The PDK used here is ASAP7 with modified .lib files: the timing, capacitance and power values were changed, while the .lef, .gds and wire RC files are unchanged. All results below are for the modified .lib, and differ from what the original PDK gives.

==> src/rtl/alu_pkg.sv <==
// Shared types and constants for the ALU operand stage.
// Optional bypass logic is enabled by defining OPERAND_FORWARDING_EN.
package alu_pkg;

   localparam int XLEN_DEFAULT = 32;

   typedef logic [4:0] regaddr_t;

   localparam regaddr_t REG_ZERO = 5'd0;
   localparam logic [15:0] STALL_MAX = 16'hFFFF;

   typedef enum logic [2:0] {
      ALU_ADD = 3'b000,
      ALU_SUB = 3'b001,
      ALU_AND = 3'b010,
      ALU_OR  = 3'b011,
      ALU_XOR = 3'b100,
      ALU_SLT = 3'b101,
      ALU_SLL = 3'b110,
      ALU_SRL = 3'b111
   } alu_ctrl_t;

   // Occupancy of the single-entry pipeline register.
   typedef enum logic {
      ST_EMPTY = 1'b0,
      ST_FULL  = 1'b1
   } stage_state_t;

   // x0 is hardwired to zero, so a write to it must never be bypassed.
   function automatic logic isBypassHit(input logic we, input regaddr_t rd, input regaddr_t rs);
      return we && (rd == rs) && (rs != REG_ZERO);
   endfunction

endpackage

==> src/rtl/alu_operand_stage_fwd.sv <==
// Per-operand bypass select: MEM result beats WB result beats register file.
// With OPERAND_FORWARDING_EN undefined the register-file data passes straight through.
module operand_fwd_mux
   import alu_pkg::*;
#(
   parameter int XLEN = XLEN_DEFAULT
) (
   input  regaddr_t         rsAddr_i,
   input  logic [XLEN-1:0]  rsData_i,
   input  logic             memWe_i,
   input  regaddr_t         memRd_i,
   input  logic [XLEN-1:0]  memData_i,
   input  logic             wbWe_i,
   input  regaddr_t         wbRd_i,
   input  logic [XLEN-1:0]  wbData_i,
   output logic [XLEN-1:0]  opData_o
);

`ifdef OPERAND_FORWARDING_EN

   always_comb begin
      opData_o = rsData_i;
      if (isBypassHit(memWe_i, memRd_i, rsAddr_i)) begin
         opData_o = memData_i;
      end else if (isBypassHit(wbWe_i, wbRd_i, rsAddr_i)) begin
         opData_o = wbData_i;
      end
   end

`else

   // Bypass ports stay on the interface but carry no function in this build.
   logic unusedFwd;
   assign unusedFwd = ^{rsAddr_i, memWe_i, memRd_i, memData_i, wbWe_i, wbRd_i, wbData_i};

   assign opData_o = rsData_i;

`endif

endmodule

==> src/rtl/alu_operand_stage.sv <==
// Single-entry register stage between decode and ALU with operand resolution.
// Define OPERAND_FORWARDING_EN to enable MEM/WB operand bypassing.
module alu_operand_stage
   import alu_pkg::*;
#(
   parameter int XLEN = XLEN_DEFAULT
) (
   input  logic             clk,
   input  logic             rst_n,
   input  logic             in_valid,
   output logic             in_ready,
   input  logic [XLEN-1:0]  rs1_data,
   input  logic [XLEN-1:0]  rs2_data,
   input  regaddr_t         rs1_addr,
   input  regaddr_t         rs2_addr,
   input  logic [XLEN-1:0]  imm,
   input  logic             alusrc,
   input  logic [2:0]       alu_ctrl_in,
   input  regaddr_t         rd_addr_in,
   input  logic             reg_write_in,
   input  logic             fwd_mem_we,
   input  regaddr_t         fwd_mem_rd,
   input  logic [XLEN-1:0]  fwd_mem_data,
   input  logic             fwd_wb_we,
   input  regaddr_t         fwd_wb_rd,
   input  logic [XLEN-1:0]  fwd_wb_data,
   input  logic             flush,
   output logic             out_valid,
   input  logic             out_ready,
   output logic [XLEN-1:0]  aluop1,
   output logic [XLEN-1:0]  aluop2,
   output logic [2:0]       alu_ctrl,
   output regaddr_t         rd_addr,
   output logic             reg_write,
   output logic [15:0]      stall_cnt
);

   stage_state_t     state_q, state_d;
   logic [XLEN-1:0]  aluOp1_q, aluOp1_d;
   logic [XLEN-1:0]  aluOp2_q, aluOp2_d;
   alu_ctrl_t        aluCtrl_q, aluCtrl_d;
   regaddr_t         rdAddr_q, rdAddr_d;
   logic             regWrite_q, regWrite_d;
   logic [15:0]      stallCnt_q, stallCnt_d;

   logic [XLEN-1:0]  fwdOp1;
   logic [XLEN-1:0]  fwdOp2;
   logic [XLEN-1:0]  resolvedOp2;
   logic             stageFull;
   logic             captureEn;

   operand_fwd_mux #(
      .XLEN (XLEN)
   ) u_fwd_rs1 (
      .rsAddr_i  (rs1_addr),
      .rsData_i  (rs1_data),
      .memWe_i   (fwd_mem_we),
      .memRd_i   (fwd_mem_rd),
      .memData_i (fwd_mem_data),
      .wbWe_i    (fwd_wb_we),
      .wbRd_i    (fwd_wb_rd),
      .wbData_i  (fwd_wb_data),
      .opData_o  (fwdOp1)
   );

   operand_fwd_mux #(
      .XLEN (XLEN)
   ) u_fwd_rs2 (
      .rsAddr_i  (rs2_addr),
      .rsData_i  (rs2_data),
      .memWe_i   (fwd_mem_we),
      .memRd_i   (fwd_mem_rd),
      .memData_i (fwd_mem_data),
      .wbWe_i    (fwd_wb_we),
      .wbRd_i    (fwd_wb_rd),
      .wbData_i  (fwd_wb_data),
      .opData_o  (fwdOp2)
   );

   assign resolvedOp2 = alusrc ? imm : fwdOp2;

   assign stageFull = (state_q == ST_FULL);
   assign in_ready  = !stageFull || out_ready;
   assign captureEn = in_valid && in_ready && !flush;

   // Flush wins over a simultaneous capture; payload may keep stale values.
   always_comb begin
      state_d = state_q;
      if (flush) begin
         state_d = ST_EMPTY;
      end else if (captureEn) begin
         state_d = ST_FULL;
      end else if (out_ready) begin
         state_d = ST_EMPTY;
      end
   end

   always_comb begin
      aluOp1_d   = aluOp1_q;
      aluOp2_d   = aluOp2_q;
      aluCtrl_d  = aluCtrl_q;
      rdAddr_d   = rdAddr_q;
      regWrite_d = regWrite_q;
      if (captureEn) begin
         aluOp1_d   = fwdOp1;
         aluOp2_d   = resolvedOp2;
         aluCtrl_d  = alu_ctrl_t'(alu_ctrl_in);
         rdAddr_d   = rd_addr_in;
         regWrite_d = reg_write_in;
      end
   end

   // Counts back-pressure cycles and sticks at the maximum.
   always_comb begin
      stallCnt_d = stallCnt_q;
      if (stageFull && !out_ready && (stallCnt_q != STALL_MAX)) begin
         stallCnt_d = stallCnt_q + 16'd1;
      end
   end

   always_ff @(posedge clk or negedge rst_n) begin
      if (!rst_n) begin
         state_q    <= ST_EMPTY;
         aluOp1_q   <= '0;
         aluOp2_q   <= '0;
         aluCtrl_q  <= ALU_ADD;
         rdAddr_q   <= REG_ZERO;
         regWrite_q <= 1'b0;
         stallCnt_q <= 16'd0;
      end else begin
         state_q    <= state_d;
         aluOp1_q   <= aluOp1_d;
         aluOp2_q   <= aluOp2_d;
         aluCtrl_q  <= aluCtrl_d;
         rdAddr_q   <= rdAddr_d;
         regWrite_q <= regWrite_d;
         stallCnt_q <= stallCnt_d;
      end
   end

   assign out_valid = stageFull;
   assign aluop1    = aluOp1_q;
   assign aluop2    = aluOp2_q;
   assign alu_ctrl  = aluCtrl_q;
   assign rd_addr   = rdAddr_q;
   assign reg_write = regWrite_q && stageFull;
   assign stall_cnt = stallCnt_q;

endmodule

==> config.mk <==
export PLATFORM = asap7
export DESIGN_NAME = alu_operand_stage
export DESIGN_NICKNAME = d
export VERILOG_FILES = /design/src/rtl/alu_pkg.sv /design/src/rtl/alu_operand_stage_fwd.sv /design/src/rtl/alu_operand_stage.sv
export SDC_FILE = /design/constraint.sdc
export NUM_CORES = 1
export LEC_CHECK = 0
export ABC_AREA = 1
export BUFFER_PORTS_ARGS = -buffer_cell BUFx2_ASAP7_75t_R
export CELL_PAD_IN_SITES_DETAIL_PLACEMENT = 0
export CELL_PAD_IN_SITES_GLOBAL_PLACEMENT = 1
export CORE_ASPECT_RATIO = 0.5
export CORE_UTILIZATION = 35
export CORNER = TC
export CTS_CLUSTER_DIAMETER = 40
export DETAILED_ROUTE_END_ITERATION = 16
export GPL_ROUTABILITY_DRIVEN = 0
export PLACE_DENSITY_LB_ADDON = 0.1
export SLEW_MARGIN = 20
export SYNTH_ARGS = -nofsm -noshare
export SYNTH_HDL_FRONTEND = slang
export SYNTH_HIERARCHICAL = 1
export SYNTH_MINIMUM_KEEP_SIZE = 0
export SYNTH_SLANG_ARGS = --single-unit
export TC_NLDM_LIB_FILES = /design/modified/asap7sc7p5t_AO_RVT_TT_nldm_211120.lib /design/modified/asap7sc7p5t_INVBUF_RVT_TT_nldm_220122.lib /design/modified/asap7sc7p5t_OA_RVT_TT_nldm_211120.lib /design/modified/asap7sc7p5t_SIMPLE_RVT_TT_nldm_211120.lib /design/modified/asap7sc7p5t_SEQ_RVT_TT_nldm_220123.lib
==> constraint.sdc <==
# times in ps, capacitances in fF
create_clock -name clk -period 383 [get_ports clk]
set_input_delay 19.15 -clock clk [delete_from_list [all_inputs] [get_ports clk]]
set_output_delay 19.15 -clock clk [all_outputs]
set_load 1 [all_outputs]
==> asap7_excerpts/config.mk <==
# Excerpt of asap7/config.mk
# A value set with ?= is a default, which the design's own settings replace.
export DONT_USE_CELLS          = *x1p*_ASAP7* *xp*_ASAP7*
export DONT_USE_CELLS          += SDF* ICG*
export PLACE_DENSITY ?= 0.60
export MIN_ROUTING_LAYER       ?= M2
export MIN_CLK_ROUTING_LAYER   ?= M4
export MAX_ROUTING_LAYER       ?= M7
==> asap7_excerpts/tech.lef <==
# Excerpt of asap7/lef/asap7_tech_1x_201209.lef
LAYER M1
  TYPE ROUTING ;
  DIRECTION VERTICAL ;
  PITCH 0.036 ;
  WIDTH 0.018 ;
END M1
LAYER M2
  TYPE ROUTING ;
  DIRECTION HORIZONTAL ;
  WIDTH 0.018 ;
  PITCH 0.045 0.036 ;
END M2
LAYER M3
  TYPE ROUTING ;
  DIRECTION VERTICAL ;
  PITCH 0.036 ;
  WIDTH 0.018 ;
END M3
LAYER M4
  TYPE ROUTING ;
  DIRECTION HORIZONTAL ;
  PITCH 0.048 ;
  WIDTH 0.024 ;
END M4
LAYER M5
  TYPE ROUTING ;
  DIRECTION VERTICAL ;
  PITCH 0.048 ;
  WIDTH 0.024 ;
END M5
LAYER M6
  TYPE ROUTING ;
  DIRECTION HORIZONTAL ;
  PITCH 0.064 ;
  WIDTH 0.032 ;
END M6
LAYER M7
  TYPE ROUTING ;
  DIRECTION VERTICAL ;
  PITCH 0.064 ;
  WIDTH 0.032 ;
  TYPE ROUTING ;
  DIRECTION VERTICAL ;
END M7
# Excerpt of asap7/lef/asap7sc7p5t_28_R_1x_220121a.lef
SITE asap7sc7p5t
  CLASS CORE ;
  SIZE 0.054 BY 0.270 ;
END asap7sc7p5t
==> asap7_excerpts/setRC.tcl <==
# Excerpt of asap7/setRC.tcl
# kohm/um and fF/um, for estimates until the routed wires are extracted.
set_layer_rc -layer M2 -resistance 4.62311E-02 -capacitance 1.84542E-01
set_layer_rc -layer M3 -resistance 3.63251E-02 -capacitance 1.53955E-01
set_layer_rc -layer M4 -resistance 2.03083E-02 -capacitance 1.89434E-01
set_layer_rc -layer M5 -resistance 1.93005E-02 -capacitance 1.71593E-01
set_layer_rc -layer M6 -resistance 1.18619E-02 -capacitance 1.76146E-01
set_layer_rc -layer M7 -resistance 1.25311E-02 -capacitance 1.47030E-01
set_wire_rc -signal -resistance 3.23151E-02 -capacitance 1.73323E-01
set_wire_rc -clock -resistance 5.13971E-02 -capacitance 1.44549E-01
==> asap7_excerpts/modified/cells.lib <==
/* Modified .lib (not the original ASAP7 values) */
/* An excerpt, not the whole library; the values are the modified ones that the flow read. It holds,
   for a selection of cell families, the type with the most instances after synthesis. Some cells of
   the worst setup path after synthesis are included. Some of that path's arcs have their delay
   table, with only the index points near the path's slews and loads. Where several tables fit an
   arc's edges, the slowest sets its delay; tables that set no delay on this path are left out. The
   other tables are samples, cut to their first index points. Units and nominal conditions, the same
   in each file, are given once. Other cells, attributes and tables are omitted. */
/* /design/modified/asap7sc7p5t_AO_RVT_TT_nldm_211120.lib (modified) */
library (asap7sc7p5t_AO_RVT_TT_nldm_211120) {
  delay_model : table_lookup;
  capacitive_load_unit (1,ff);
  leakage_power_unit : "1pW";
  time_unit : "1ps";
  voltage_unit : "1V";
  nom_voltage : 0.7;
  lu_table_template (delay_template_7x7_x1) {
    variable_1 : input_net_transition;
    variable_2 : total_output_net_capacitance;
  }
  power_lut_template (power_template_7x7_x1) {
    variable_1 : input_transition_time;
    variable_2 : total_output_net_capacitance;
  }
  cell (AO21x1_ASAP7_75t_R) {
    area : 0.08748;
    leakage_power () {
      value : 230.533;
    }
    pin (Y) {
      direction : output;
      function : "(A1 * A2) + (B)";
      internal_power () {
        related_pin : "B";
        when : "(!A1 * !A2)";
        rise_power (power_template_7x7_x1) {
          index_1 ("5, 10, 20");
          index_2 ("0.72, 1.44, 2.88");
          values ( \
            "0.0737826, 0.076742, 0.0791648", \
            "0.0707458, 0.073538, 0.0760499", \
            "0.0677703, 0.0701236, 0.0732935" \
          );
        }
      }
    }
    pin (A1) {
      direction : input;
      capacitance : 0.606067;
    }
    pin (A2) {
      direction : input;
      capacitance : 0.621322;
    }
    pin (B) {
      direction : input;
      capacitance : 0.622103;
    }
  }
  cell (AOI21x1_ASAP7_75t_R) {
    area : 0.11664;
    pin (Y) {
      direction : output;
      function : "(!A1 * !B) + (!A2 * !B)";
      timing () {
        related_pin : "A1";
        timing_sense : negative_unate;
        timing_type : combinational;
        cell_rise (delay_template_7x7_x1) {
          index_1 ("10, 20");
          index_2 ("5.76, 11.52, 23.04");
          values ( \
            "30.3821, 52.273, 95.9728", \
            "32.9623, 54.9285, 98.5341" \
          );
        }
      }
    }
    pin (A1) {
      direction : input;
      capacitance : 1.21265;
    }
    pin (A2) {
      direction : input;
      capacitance : 1.04999;
    }
    pin (B) {
      direction : input;
      capacitance : 1.23646;
    }
  }
}
/* /design/modified/asap7sc7p5t_INVBUF_RVT_TT_nldm_220122.lib (modified) */
library (asap7sc7p5t_INVBUF_RVT_TT_nldm_211120) {
  lu_table_template (delay_template_7x7_x1) {
    variable_1 : input_net_transition;
    variable_2 : total_output_net_capacitance;
  }
  cell (BUFx2_ASAP7_75t_R) {
    area : 0.0729;
    leakage_power () {
      value : 196.453;
    }
    pin (Y) {
      direction : output;
      function : "A";
      timing () {
        related_pin : "A";
        timing_sense : positive_unate;
        timing_type : combinational;
        cell_rise (delay_template_7x7_x1) {
          index_1 ("5, 10");
          index_2 ("1.44, 2.88");
          values ( \
            "23.1378, 27.6678", \
            "25.5666, 30.0015" \
          );
        }
      }
    }
    pin (A) {
      direction : input;
      capacitance : 0.59305;
    }
  }
  cell (INVx1_ASAP7_75t_R) {
    area : 0.04374;
    leakage_power () {
      value : 79.8077;
    }
    pin (Y) {
      direction : output;
      function : "!A";
      timing () {
        related_pin : "A";
        timing_sense : negative_unate;
        timing_type : combinational;
        cell_rise (delay_template_7x7_x1) {
          index_1 ("5, 10, 20");
          index_2 ("0.72, 1.44, 2.88");
          values ( \
            "7.18344, 10.2349, 16.1985", \
            "9.04733, 12.0805, 18.0054", \
            "12.0569, 15.8793, 22.0112" \
          );
        }
      }
    }
    pin (A) {
      direction : input;
      capacitance : 0.570334;
    }
  }
}
/* /design/modified/asap7sc7p5t_SIMPLE_RVT_TT_nldm_211120.lib (modified) */
library (asap7sc7p5t_SIMPLE_RVT_TT_nldm_211120) {
  lu_table_template (delay_template_7x7_x1) {
    variable_1 : input_net_transition;
    variable_2 : total_output_net_capacitance;
  }
  power_lut_template (power_template_7x7_x1) {
    variable_1 : input_transition_time;
    variable_2 : total_output_net_capacitance;
  }
  cell (AND2x2_ASAP7_75t_R) {
    area : 0.08748;
    leakage_power () {
      value : 193.224;
    }
    pin (Y) {
      direction : output;
      function : "(A * B)";
      timing () {
        related_pin : "A";
        timing_sense : positive_unate;
        timing_type : combinational;
        cell_fall (delay_template_7x7_x1) {
          index_1 ("20, 40");
          index_2 ("1.44, 2.88, 5.76");
          values ( \
            "24.4028, 27.3902, 32.4562", \
            "30.7778, 33.8512, 38.967" \
          );
        }
      }
    }
    pin (A) {
      direction : input;
      capacitance : 0.488159;
    }
    pin (B) {
      direction : input;
      capacitance : 0.531585;
    }
  }
  cell (AND2x4_ASAP7_75t_R) {
    area : 0.1458;
    pin (Y) {
      direction : output;
      function : "(A * B)";
      timing () {
        related_pin : "A";
        timing_sense : positive_unate;
        timing_type : combinational;
        cell_fall (delay_template_7x7_x1) {
          index_1 ("10, 20");
          index_2 ("2.88, 5.76");
          values ( \
            "20.197, 23.1615", \
            "23.7594, 26.7407" \
          );
        }
      }
    }
    pin (A) {
      direction : input;
      capacitance : 1.03305;
    }
    pin (B) {
      direction : input;
      capacitance : 0.996281;
    }
  }
  cell (NAND2x1_ASAP7_75t_R) {
    area : 0.08748;
    leakage_power () {
      value : 216.228;
    }
    pin (Y) {
      direction : output;
      function : "(!A) + (!B)";
      timing () {
        related_pin : "A";
        timing_sense : negative_unate;
        timing_type : combinational;
        cell_rise (delay_template_7x7_x1) {
          index_1 ("5, 10, 20");
          index_2 ("0.72, 1.44");
          values ( \
            "13.0751, 16.81", \
            "15.2365, 19.094", \
            "19.8459, 23.6307" \
          );
        }
      }
    }
    pin (A) {
      direction : input;
      capacitance : 1.17832;
    }
    pin (B) {
      direction : input;
      capacitance : 1.17849;
    }
  }
  cell (NOR2x1_ASAP7_75t_R) {
    area : 0.08748;
    leakage_power () {
      value : 116.529;
    }
    pin (Y) {
      direction : output;
      function : "(!A * !B)";
      timing () {
        related_pin : "A";
        timing_sense : negative_unate;
        timing_type : combinational;
        cell_fall (delay_template_7x7_x1) {
          index_1 ("40, 80, 160");
          index_2 ("0.72, 1.44");
          values ( \
            "20.1012, 24.4088", \
            "27.1799, 32.6434", \
            "36.7357, 44.2318" \
          );
        }
      }
      internal_power () {
        related_pin : "B";
        rise_power (power_template_7x7_x1) {
          index_1 ("5, 10");
          index_2 ("0.72, 1.44");
          values ( \
            "0.150533, 0.153484", \
            "0.145761, 0.1503" \
          );
        }
      }
    }
    pin (A) {
      direction : input;
      capacitance : 1.13154;
    }
    pin (B) {
      direction : input;
      capacitance : 1.14941;
    }
  }
  cell (OR2x2_ASAP7_75t_R) {
    area : 0.08748;
    leakage_power () {
      value : 279.346;
    }
    pin (Y) {
      direction : output;
      function : "(A) + (B)";
      timing () {
        related_pin : "A";
        timing_sense : positive_unate;
        timing_type : combinational;
        cell_rise (delay_template_7x7_x1) {
          index_1 ("5, 10, 20");
          index_2 ("1.44, 2.88");
          values ( \
            "17.7556, 20.9932", \
            "19.4486, 22.7015", \
            "22.6801, 25.891" \
          );
        }
      }
    }
    pin (A) {
      direction : input;
      capacitance : 0.435777;
    }
    pin (B) {
      direction : input;
      capacitance : 0.447857;
    }
  }
  cell (TIEHIx1_ASAP7_75t_R) {
    area : 0.04374;
    leakage_power () {
      value : 2.48144;
    }
    pin (H) {
      direction : output;
      function : "1";
    }
  }
  cell (XOR2x1_ASAP7_75t_R) {
    area : 0.17496;
    pin (Y) {
      direction : output;
      function : "(A * !B) + (!A * B)";
      timing () {
        related_pin : "A";
        timing_sense : positive_unate;
        timing_type : combinational;
        when : "!B";
        cell_rise (delay_template_7x7_x1) {
          index_1 ("80, 160");
          index_2 ("0.72, 1.44, 2.88");
          values ( \
            "56.686, 61.8767, 71.767", \
            "71.1989, 76.581, 86.4533" \
          );
        }
      }
    }
    pin (A) {
      direction : input;
      capacitance : 1.71647;
    }
    pin (B) {
      direction : input;
      capacitance : 1.72052;
    }
  }
  cell (XOR2x2_ASAP7_75t_R) {
    area : 0.16038;
    leakage_power () {
      value : 358.942;
    }
    pin (Y) {
      direction : output;
      function : "(A * !B) + (!A * B)";
    }
    pin (A) {
      direction : input;
      capacitance : 1.04055;
    }
    pin (B) {
      direction : input;
      capacitance : 1.0984;
    }
  }
}
/* /design/modified/asap7sc7p5t_SEQ_RVT_TT_nldm_220123.lib (modified) */
library (asap7sc7p5t_SEQ_RVT_TT_nldm_220123) {
  lu_table_template (delay_template_7x7) {
    variable_1 : input_net_transition;
    variable_2 : total_output_net_capacitance;
  }
  power_lut_template (passive_power_template_7x1) {
    variable_1 : input_transition_time;
  }
  cell (DFFASRHQNx1_ASAP7_75t_R) {
    area : 0.37908;
    leakage_power () {
      value : 559.797;
    }
    pin (QN) {
      direction : output;
      function : "IQN";
      timing () {
        related_pin : "CLK";
        timing_sense : non_unate;
        timing_type : rising_edge;
        cell_rise (delay_template_7x7) {
          index_1 ("5, 10");
          index_2 ("1.44, 2.88, 5.76");
          values ( \
            "67.2024, 77.3519, 94.1394", \
            "69.2528, 79.4092, 96.1977" \
          );
        }
      }
    }
    pin (CLK) {
      direction : input;
      capacitance : 0.374948;
      internal_power () {
        when : "(!D * !RESETN * !SETN * !QN)";
        rise_power (passive_power_template_7x1) {
          index_1 ("5, 10, 20");
          values ( \
            "0.168219, 0.166388, 0.163314" \
          );
        }
      }
    }
    pin (D) {
      direction : input;
      capacitance : 0.45496;
    }
    pin (RESETN) {
      direction : input;
      capacitance : 0.59923;
    }
    pin (SETN) {
      direction : input;
      capacitance : 0.874355;
    }
    ff (IQN,IQNN) {
      clear : "!SETN";
      clocked_on : "CLK";
      next_state : "!D";
      preset : "!RESETN";
    }
  }
}
# results with the modified .lib
======== Yosys cells after proc, flatten, opt, wreduce, memory -nomap -nowiden ========
Index checks and enable logic that the tools add are counted.
cells by class
  add/sub/neg operators ................... 1
  $mul .................................... 0
  div/mod/pow operators ................... 0
  order comparisons ....................... 0
  equality and inequality tests ........... 1
  shifts and indexed selects .............. 0
  mux-type cells .......................... 4
  bitwise gates (word level) .............. 0
  reduce and logical (&&, ||, !) cells .... 10
operator list
  operator                 number
  $mux W32                 1
  $add A16 B1 Y16 const B  1
  $ne A16 B16 Y1 const B   1
  $logic_and A1 B1 Y1      5
  $logic_not A1 Y1         3
  $mux W1                  3
  $reduce_bool A3 Y1       1
  $logic_or A1 B1 Y1       1
storage, ports and cells
  bits in registers ....................... 90
  latch bits .............................. 0
  memory bits (writable) .................. 0
  bits in read-only memories .............. 0
  input port bits ......................... 197
  output and inout port bits .............. 91
  memories kept ........................... 0

======== Longest topological paths before layout ========
  depth after elaboration ................. 6
  mapped depth ............................ 7
  mapped depth without buffers ............ 7

======== Hierarchy ========
Netlist, hierarchy kept.
by module, submodules not included
  module             times used  cells an instance  area an instance (µm²)  seq. area each (µm²)
  alu_operand_stage  1           502                68.234                  34.117
  operand_fwd_mux    2           32                 2.333                   0.000

======== Worst setup path after synthesis ========
Ideal clock, no wire load.
  path type ............................... register -> register
  start ................................... register stallCnt_q[6], in the netlist stall_cnt[6]
  end ..................................... register stallCnt_q[0], in the netlist stall_cnt[0]
  setup time .............................. 27.7 ps
  data arrival time ....................... 261.2 ps
  setup slack ............................. 94.1 ps
  stages on the path, launching flop included .. 6
  path buffers ............................ 0
  cells stage by stage .................... DFFASRHQNx1 > NOR2x1 > AND2x2 > AND2x4 > AOI21x1 > XOR2x1
between the ends
  cells in the longest elaborated chain, start to end .. 2
RTL lines
  item                      RTL line                  text
  start: declaration        alu_operand_stage.sv:44   logic [15:0] stallCnt_q, stallCnt_d;
  start signal: assignment  alu_operand_stage.sv:137  stallCnt_q <= stallCnt_d;
  $ne A16 B16 Y1            alu_operand_stage.sv:116  if (stageFull && !out_ready && (stallCnt_q != STALL_MAX)) begin
  $logic_and A1 B1 Y1       alu_operand_stage.sv:116
No other way between the ends.
A chain may end at the register's enable or synchronous reset.

======== Worst setup path after layout ========
  start ................................... register state_q, in the netlist out_valid
  end ..................................... register aluOp2_q[15], in the netlist aluop2[15]
between the ends
  cells in the longest elaborated chain, start to end .. 4
RTL lines
  item                              RTL line                  text
  start: declaration                alu_operand_stage.sv:38   stage_state_t state_q, state_d;
  start signal: assignment          alu_operand_stage.sv:131  state_q <= state_d;
  $logic_not A1 Y1                  alu_operand_stage.sv:83   assign in_ready = !stageFull || out_ready;
  $logic_or A1 B1 Y1                alu_operand_stage.sv:83
  $logic_and A1 B1 Y1 (2 in a row)  alu_operand_stage.sv:84   assign captureEn = in_valid && in_ready && !flush;
  end signal: assignment            alu_operand_stage.sv:133  aluOp2_q <= aluOp2_d;
  end: declaration                  alu_operand_stage.sv:40   logic [XLEN-1:0] aluOp2_q, aluOp2_d;
No other way between the ends.

======== Cells and area after synthesis, for the excerpt's cell types ========
cells by type
  cell type                     number  area of all instances (µm²)
  AO21x1                        109     9.535
  NOR2x1                        97      8.486
  INVx1                         93      4.068
  DFFASRHQNx1                   90      34.117
  BUFx2                         75      5.468
  AND2x2                        44      3.849
  AOI21x1                       19      2.216
  XOR2x2                        3       0.481
  AND2x4                        2       0.292
  OR2x2                         2       0.175
  XOR2x1                        1       0.175
  NAND2x1                       1       0.087
  TIEHIx1                       1       0.044
  types not in the excerpt (7)  29      3.907
  total                         566     72.900

======== Worst setup path after synthesis, arc by arc ========
Ideal clock, no wire load.
start of the path
  path type ............................... register -> register
  launch clock arrival .................... 0.0 ps
arcs
  cell type    timing arc  edge in and out  input slew (ps)  output load (fF)  cell delay (ps)
  DFFASRHQNx1  CLK->QN     rise->rise       0.0              3.90              81.2
  NOR2x1       A->Y        rise->fall       56.9             1.08              25.5
  AND2x2       A->Y        fall->fall       25.7             1.61              26.6
  AND2x4       A->Y        fall->fall       10.4             4.75              22.3
  AOI21x1      A1->Y       fall->rise       12.3             10.40             48.6
  XOR2x1       A->Y        rise->rise       92.8             0.45              57.1
at the end point
  data arrival time ....................... 261.2 ps
  data required time ...................... 355.3 ps
  setup slack ............................. 94.1 ps

# results with the modified .lib
==> results.toml <==
[route]
via_per_inst = 5.48
drt-wirelength-per-cell_um = 1.52
drtAntennaViolNets = 0
dr_total_vias = 6160
detail_route.iter0.violations = 98
drc_errors = 0
drt_wl_total_mm = 1.71
dr.pass1.iters = 4

[setup_path]
path_buf_inv = 3
critPathKind = "reg2reg"
critical_path_required_ps = 470
start_kind = "register"
crit_top_cell = "NOR2x1"
critical-path-slowest-cell = "DFFASRHQNx1"
worstSetupEndpointType = "register"
crit_family = "simple AND/OR/NAND/NOR gates"
path_cells = "NOR2x1 -> INVx3 -> AND3x4 -> BUFx24 -> NOR2x1 -> AO21x1 -> BUFx2"
slowest_delay_ps = 89
cp.arrival_ps = 445
worstPathMaxFanout = 44

[sta]
clock_skew_ps = 5.66
post-route-min-period_ps = 358
tightest_slew_ps = 216
maxSlewHeadroom = 0.326
max_freq_ghz = 2.79
drv_slew = 0
final-hold-violation-count = 0
finalCritPeriodShare = 0.935
rsz0062_at_grt = "false"
setup-tns-final_ps = 0
setup_viol = 0
fin_ws_ps = 24.9

[cts]
clockBufferDepth = 2
cts_tree = "done"
cts.sinks = 90
cts_hold_buf = 174
numCtsBuffers = 9
clkLatencyLatePin_ps = 90
cts-root-buf = "BUFx4"
cts_max_level = 3
path_clk_slew_ps = 31
cts_setup_buffers = 0
ctsResizeCount = 0

[yosys]
yosysTopAreaCell = "DFFASRHQNx1"
syn-cell-area_um2 = 72.9
ys_ff_latch = 90
yosysMostFrequentCell = "AO21x1"
yosys-top-cells-count = "AO21x1 (109), NOR2x1 (97), INVx1 (93)"
syn_avg_cell_area_um2 = 0.129
ys_warn_count = 34
ys_types = 20
yosys-top-cells-area = "DFFASRHQNx1 (47%), AO21x1 (13%), NOR2x1 (12%)"
ys_async_sr_fraction = 1.00
netlist_instances = 566
synth-seq-area-share = 0.468
synth_top_area_share = 0.468
ys.flop_type = "DFFASRHQNx1"

[floorplan]
fp.dieH_um = 12.2
core_area_um2 = 203
rows = 37
ioPinCount = 288
die-width_um = 22.4
dieArea_um2 = 274
start_util = 0.358

[global_routing]
gr-total-overflow = 0
grt_first_pass_wirelength_mm = 2.69
grt_pass1_vias = 5864
grt_max_degree = 45
grt_util_all_layers = 0.0767

[layout]
fin_util = 0.529
syn2layout_area_growth_pct = 47.7
diodes = 0
final_nets = 1244
layout-drive-gt1-share = 0.510

[power_and_ir_drop]
sw_frac_of_total = 0.412
leakage_nw = 124
irDropWorstVdd_uv = 1630
internal-power_w = 0.000361
clkPwrFrac = 0.209
p_switching_w = 0.000253
finalPower_w = 0.000614
seqPwrFrac = 0.356
power.density_nw_per_um2 = 5700
p_comb_frac = 0.435

[placed_design]
pre_cts_ws_ps = 42.1
post-dp-hpwl_mm = 1.22
portBuffers = 201

[hold_path]
worstHoldPathType = "in2reg"

[job]
cap_violations = 0

[status]
status = "completed"
## cells by family after synthesis
group                  count (synthesis)  share of synthesized area
AO/OA/AOI/OAI                        128                      0.161
other                                  1                   0.000600
flip-flops                            90                      0.468
buffers and inverters                182                      0.164
AND/OR/NAND/NOR                      161                      0.197
XOR/XNOR                               4                    0.00900
## power groups by stage
stage / sequential [W] / clock, W / combinational, W
finish: 0.000218 / 0.000128 / 0.000267
global route: 0.000222 / 0.000142 / 0.000287
CTS: 0.000218 / 0.000135 / 0.000249
detailed placement: 0.000222 / 0 / 0.000209
global placement: 0.000222 / 0 / 0.000209
floorplan: 0.000218 / 0 / 0.000143
## worst paths after layout
path                                      startpoint                   endpoint  slack (ps)  cells past startpoint
setup / recovery               out_valid$_DFFE_PN0P_     aluop2[15]$_DFFE_PN0P_          25                      7
hold / removal                             out_ready  stall_cnt[14]$_DFFE_PN0P_           5                      5
setup reg to reg               out_valid$_DFFE_PN0P_     aluop2[15]$_DFFE_PN0P_          25                      7
min in group asynchronous                      rst_n      aluop1[6]$_DFFE_PN0P_          12                      4
max in group asynchronous                      rst_n  stall_cnt[12]$_DFFE_PN0P_         289                      4
hold reg to reg            stall_cnt[15]$_DFFE_PN0P_  stall_cnt[15]$_DFFE_PN0P_          84                      3
## cells in the final DEF (no fill, tap or decap), drive strengths merged
cell	count
AND2	46
BUF	483
XOR2	4
AND4	3
AOI21	19
AO21	109
NAND2	1
TIEHI	90
DFFASRHQN	90
INV	95
OR2	2
NOR2	97
AND3	12
## sequential cells by signal (all words and copies together) (netlist names)
signal	flops
stall_cnt	16
rd_addr	5
aluop1	32
regWrite_q	1
aluop2	32
out_valid	1
alu_ctrl	3
## layer usage
metal	share of wire	GRT usage	routed length (um)	vias up
M3	0.49	0.156	833	294
M5	0.071	0.0325	121	0
M1	-	-	-	2534
M6	0	0	0	0
M7	0	0	0	-
M2	0.36	0.149	615	3187
M4	0.082	0.0402	140	145
## through the flow
step	cell area [um2]	hold WS (ps)	cells
global placement	87.0	41.5	850
finish	108	4.56	1125
detailed placement	87.0	41.4	850
CTS	101	-42.7	1039
floorplan	76.8	-6.03	655
global route	108	0.660	1125
## layout make-up
cell class / count / area [um2]
inverter: 94 / 4.14
multi-input combinational: 293 / 26.8
clock buffer: 14 / 1.50
tap: 74 / 2.16
fill: 1249 / 95.7
tie: 90 / 3.94
timing repair buffer: 469 / 35.0
clock inverter: 1 / 0.0437
sequential: 90 / 34.1
## worst register-to-register path, stage by stage (launching register included)
cell and delay, ps:
DFFASRHQNx1 89, NOR2x1 33, INVx3 18, AND3x4 54, BUFx24 69, NOR2x1 41, AO21x1 25, BUFx2 25
Power figures use the tool's default switching activity.
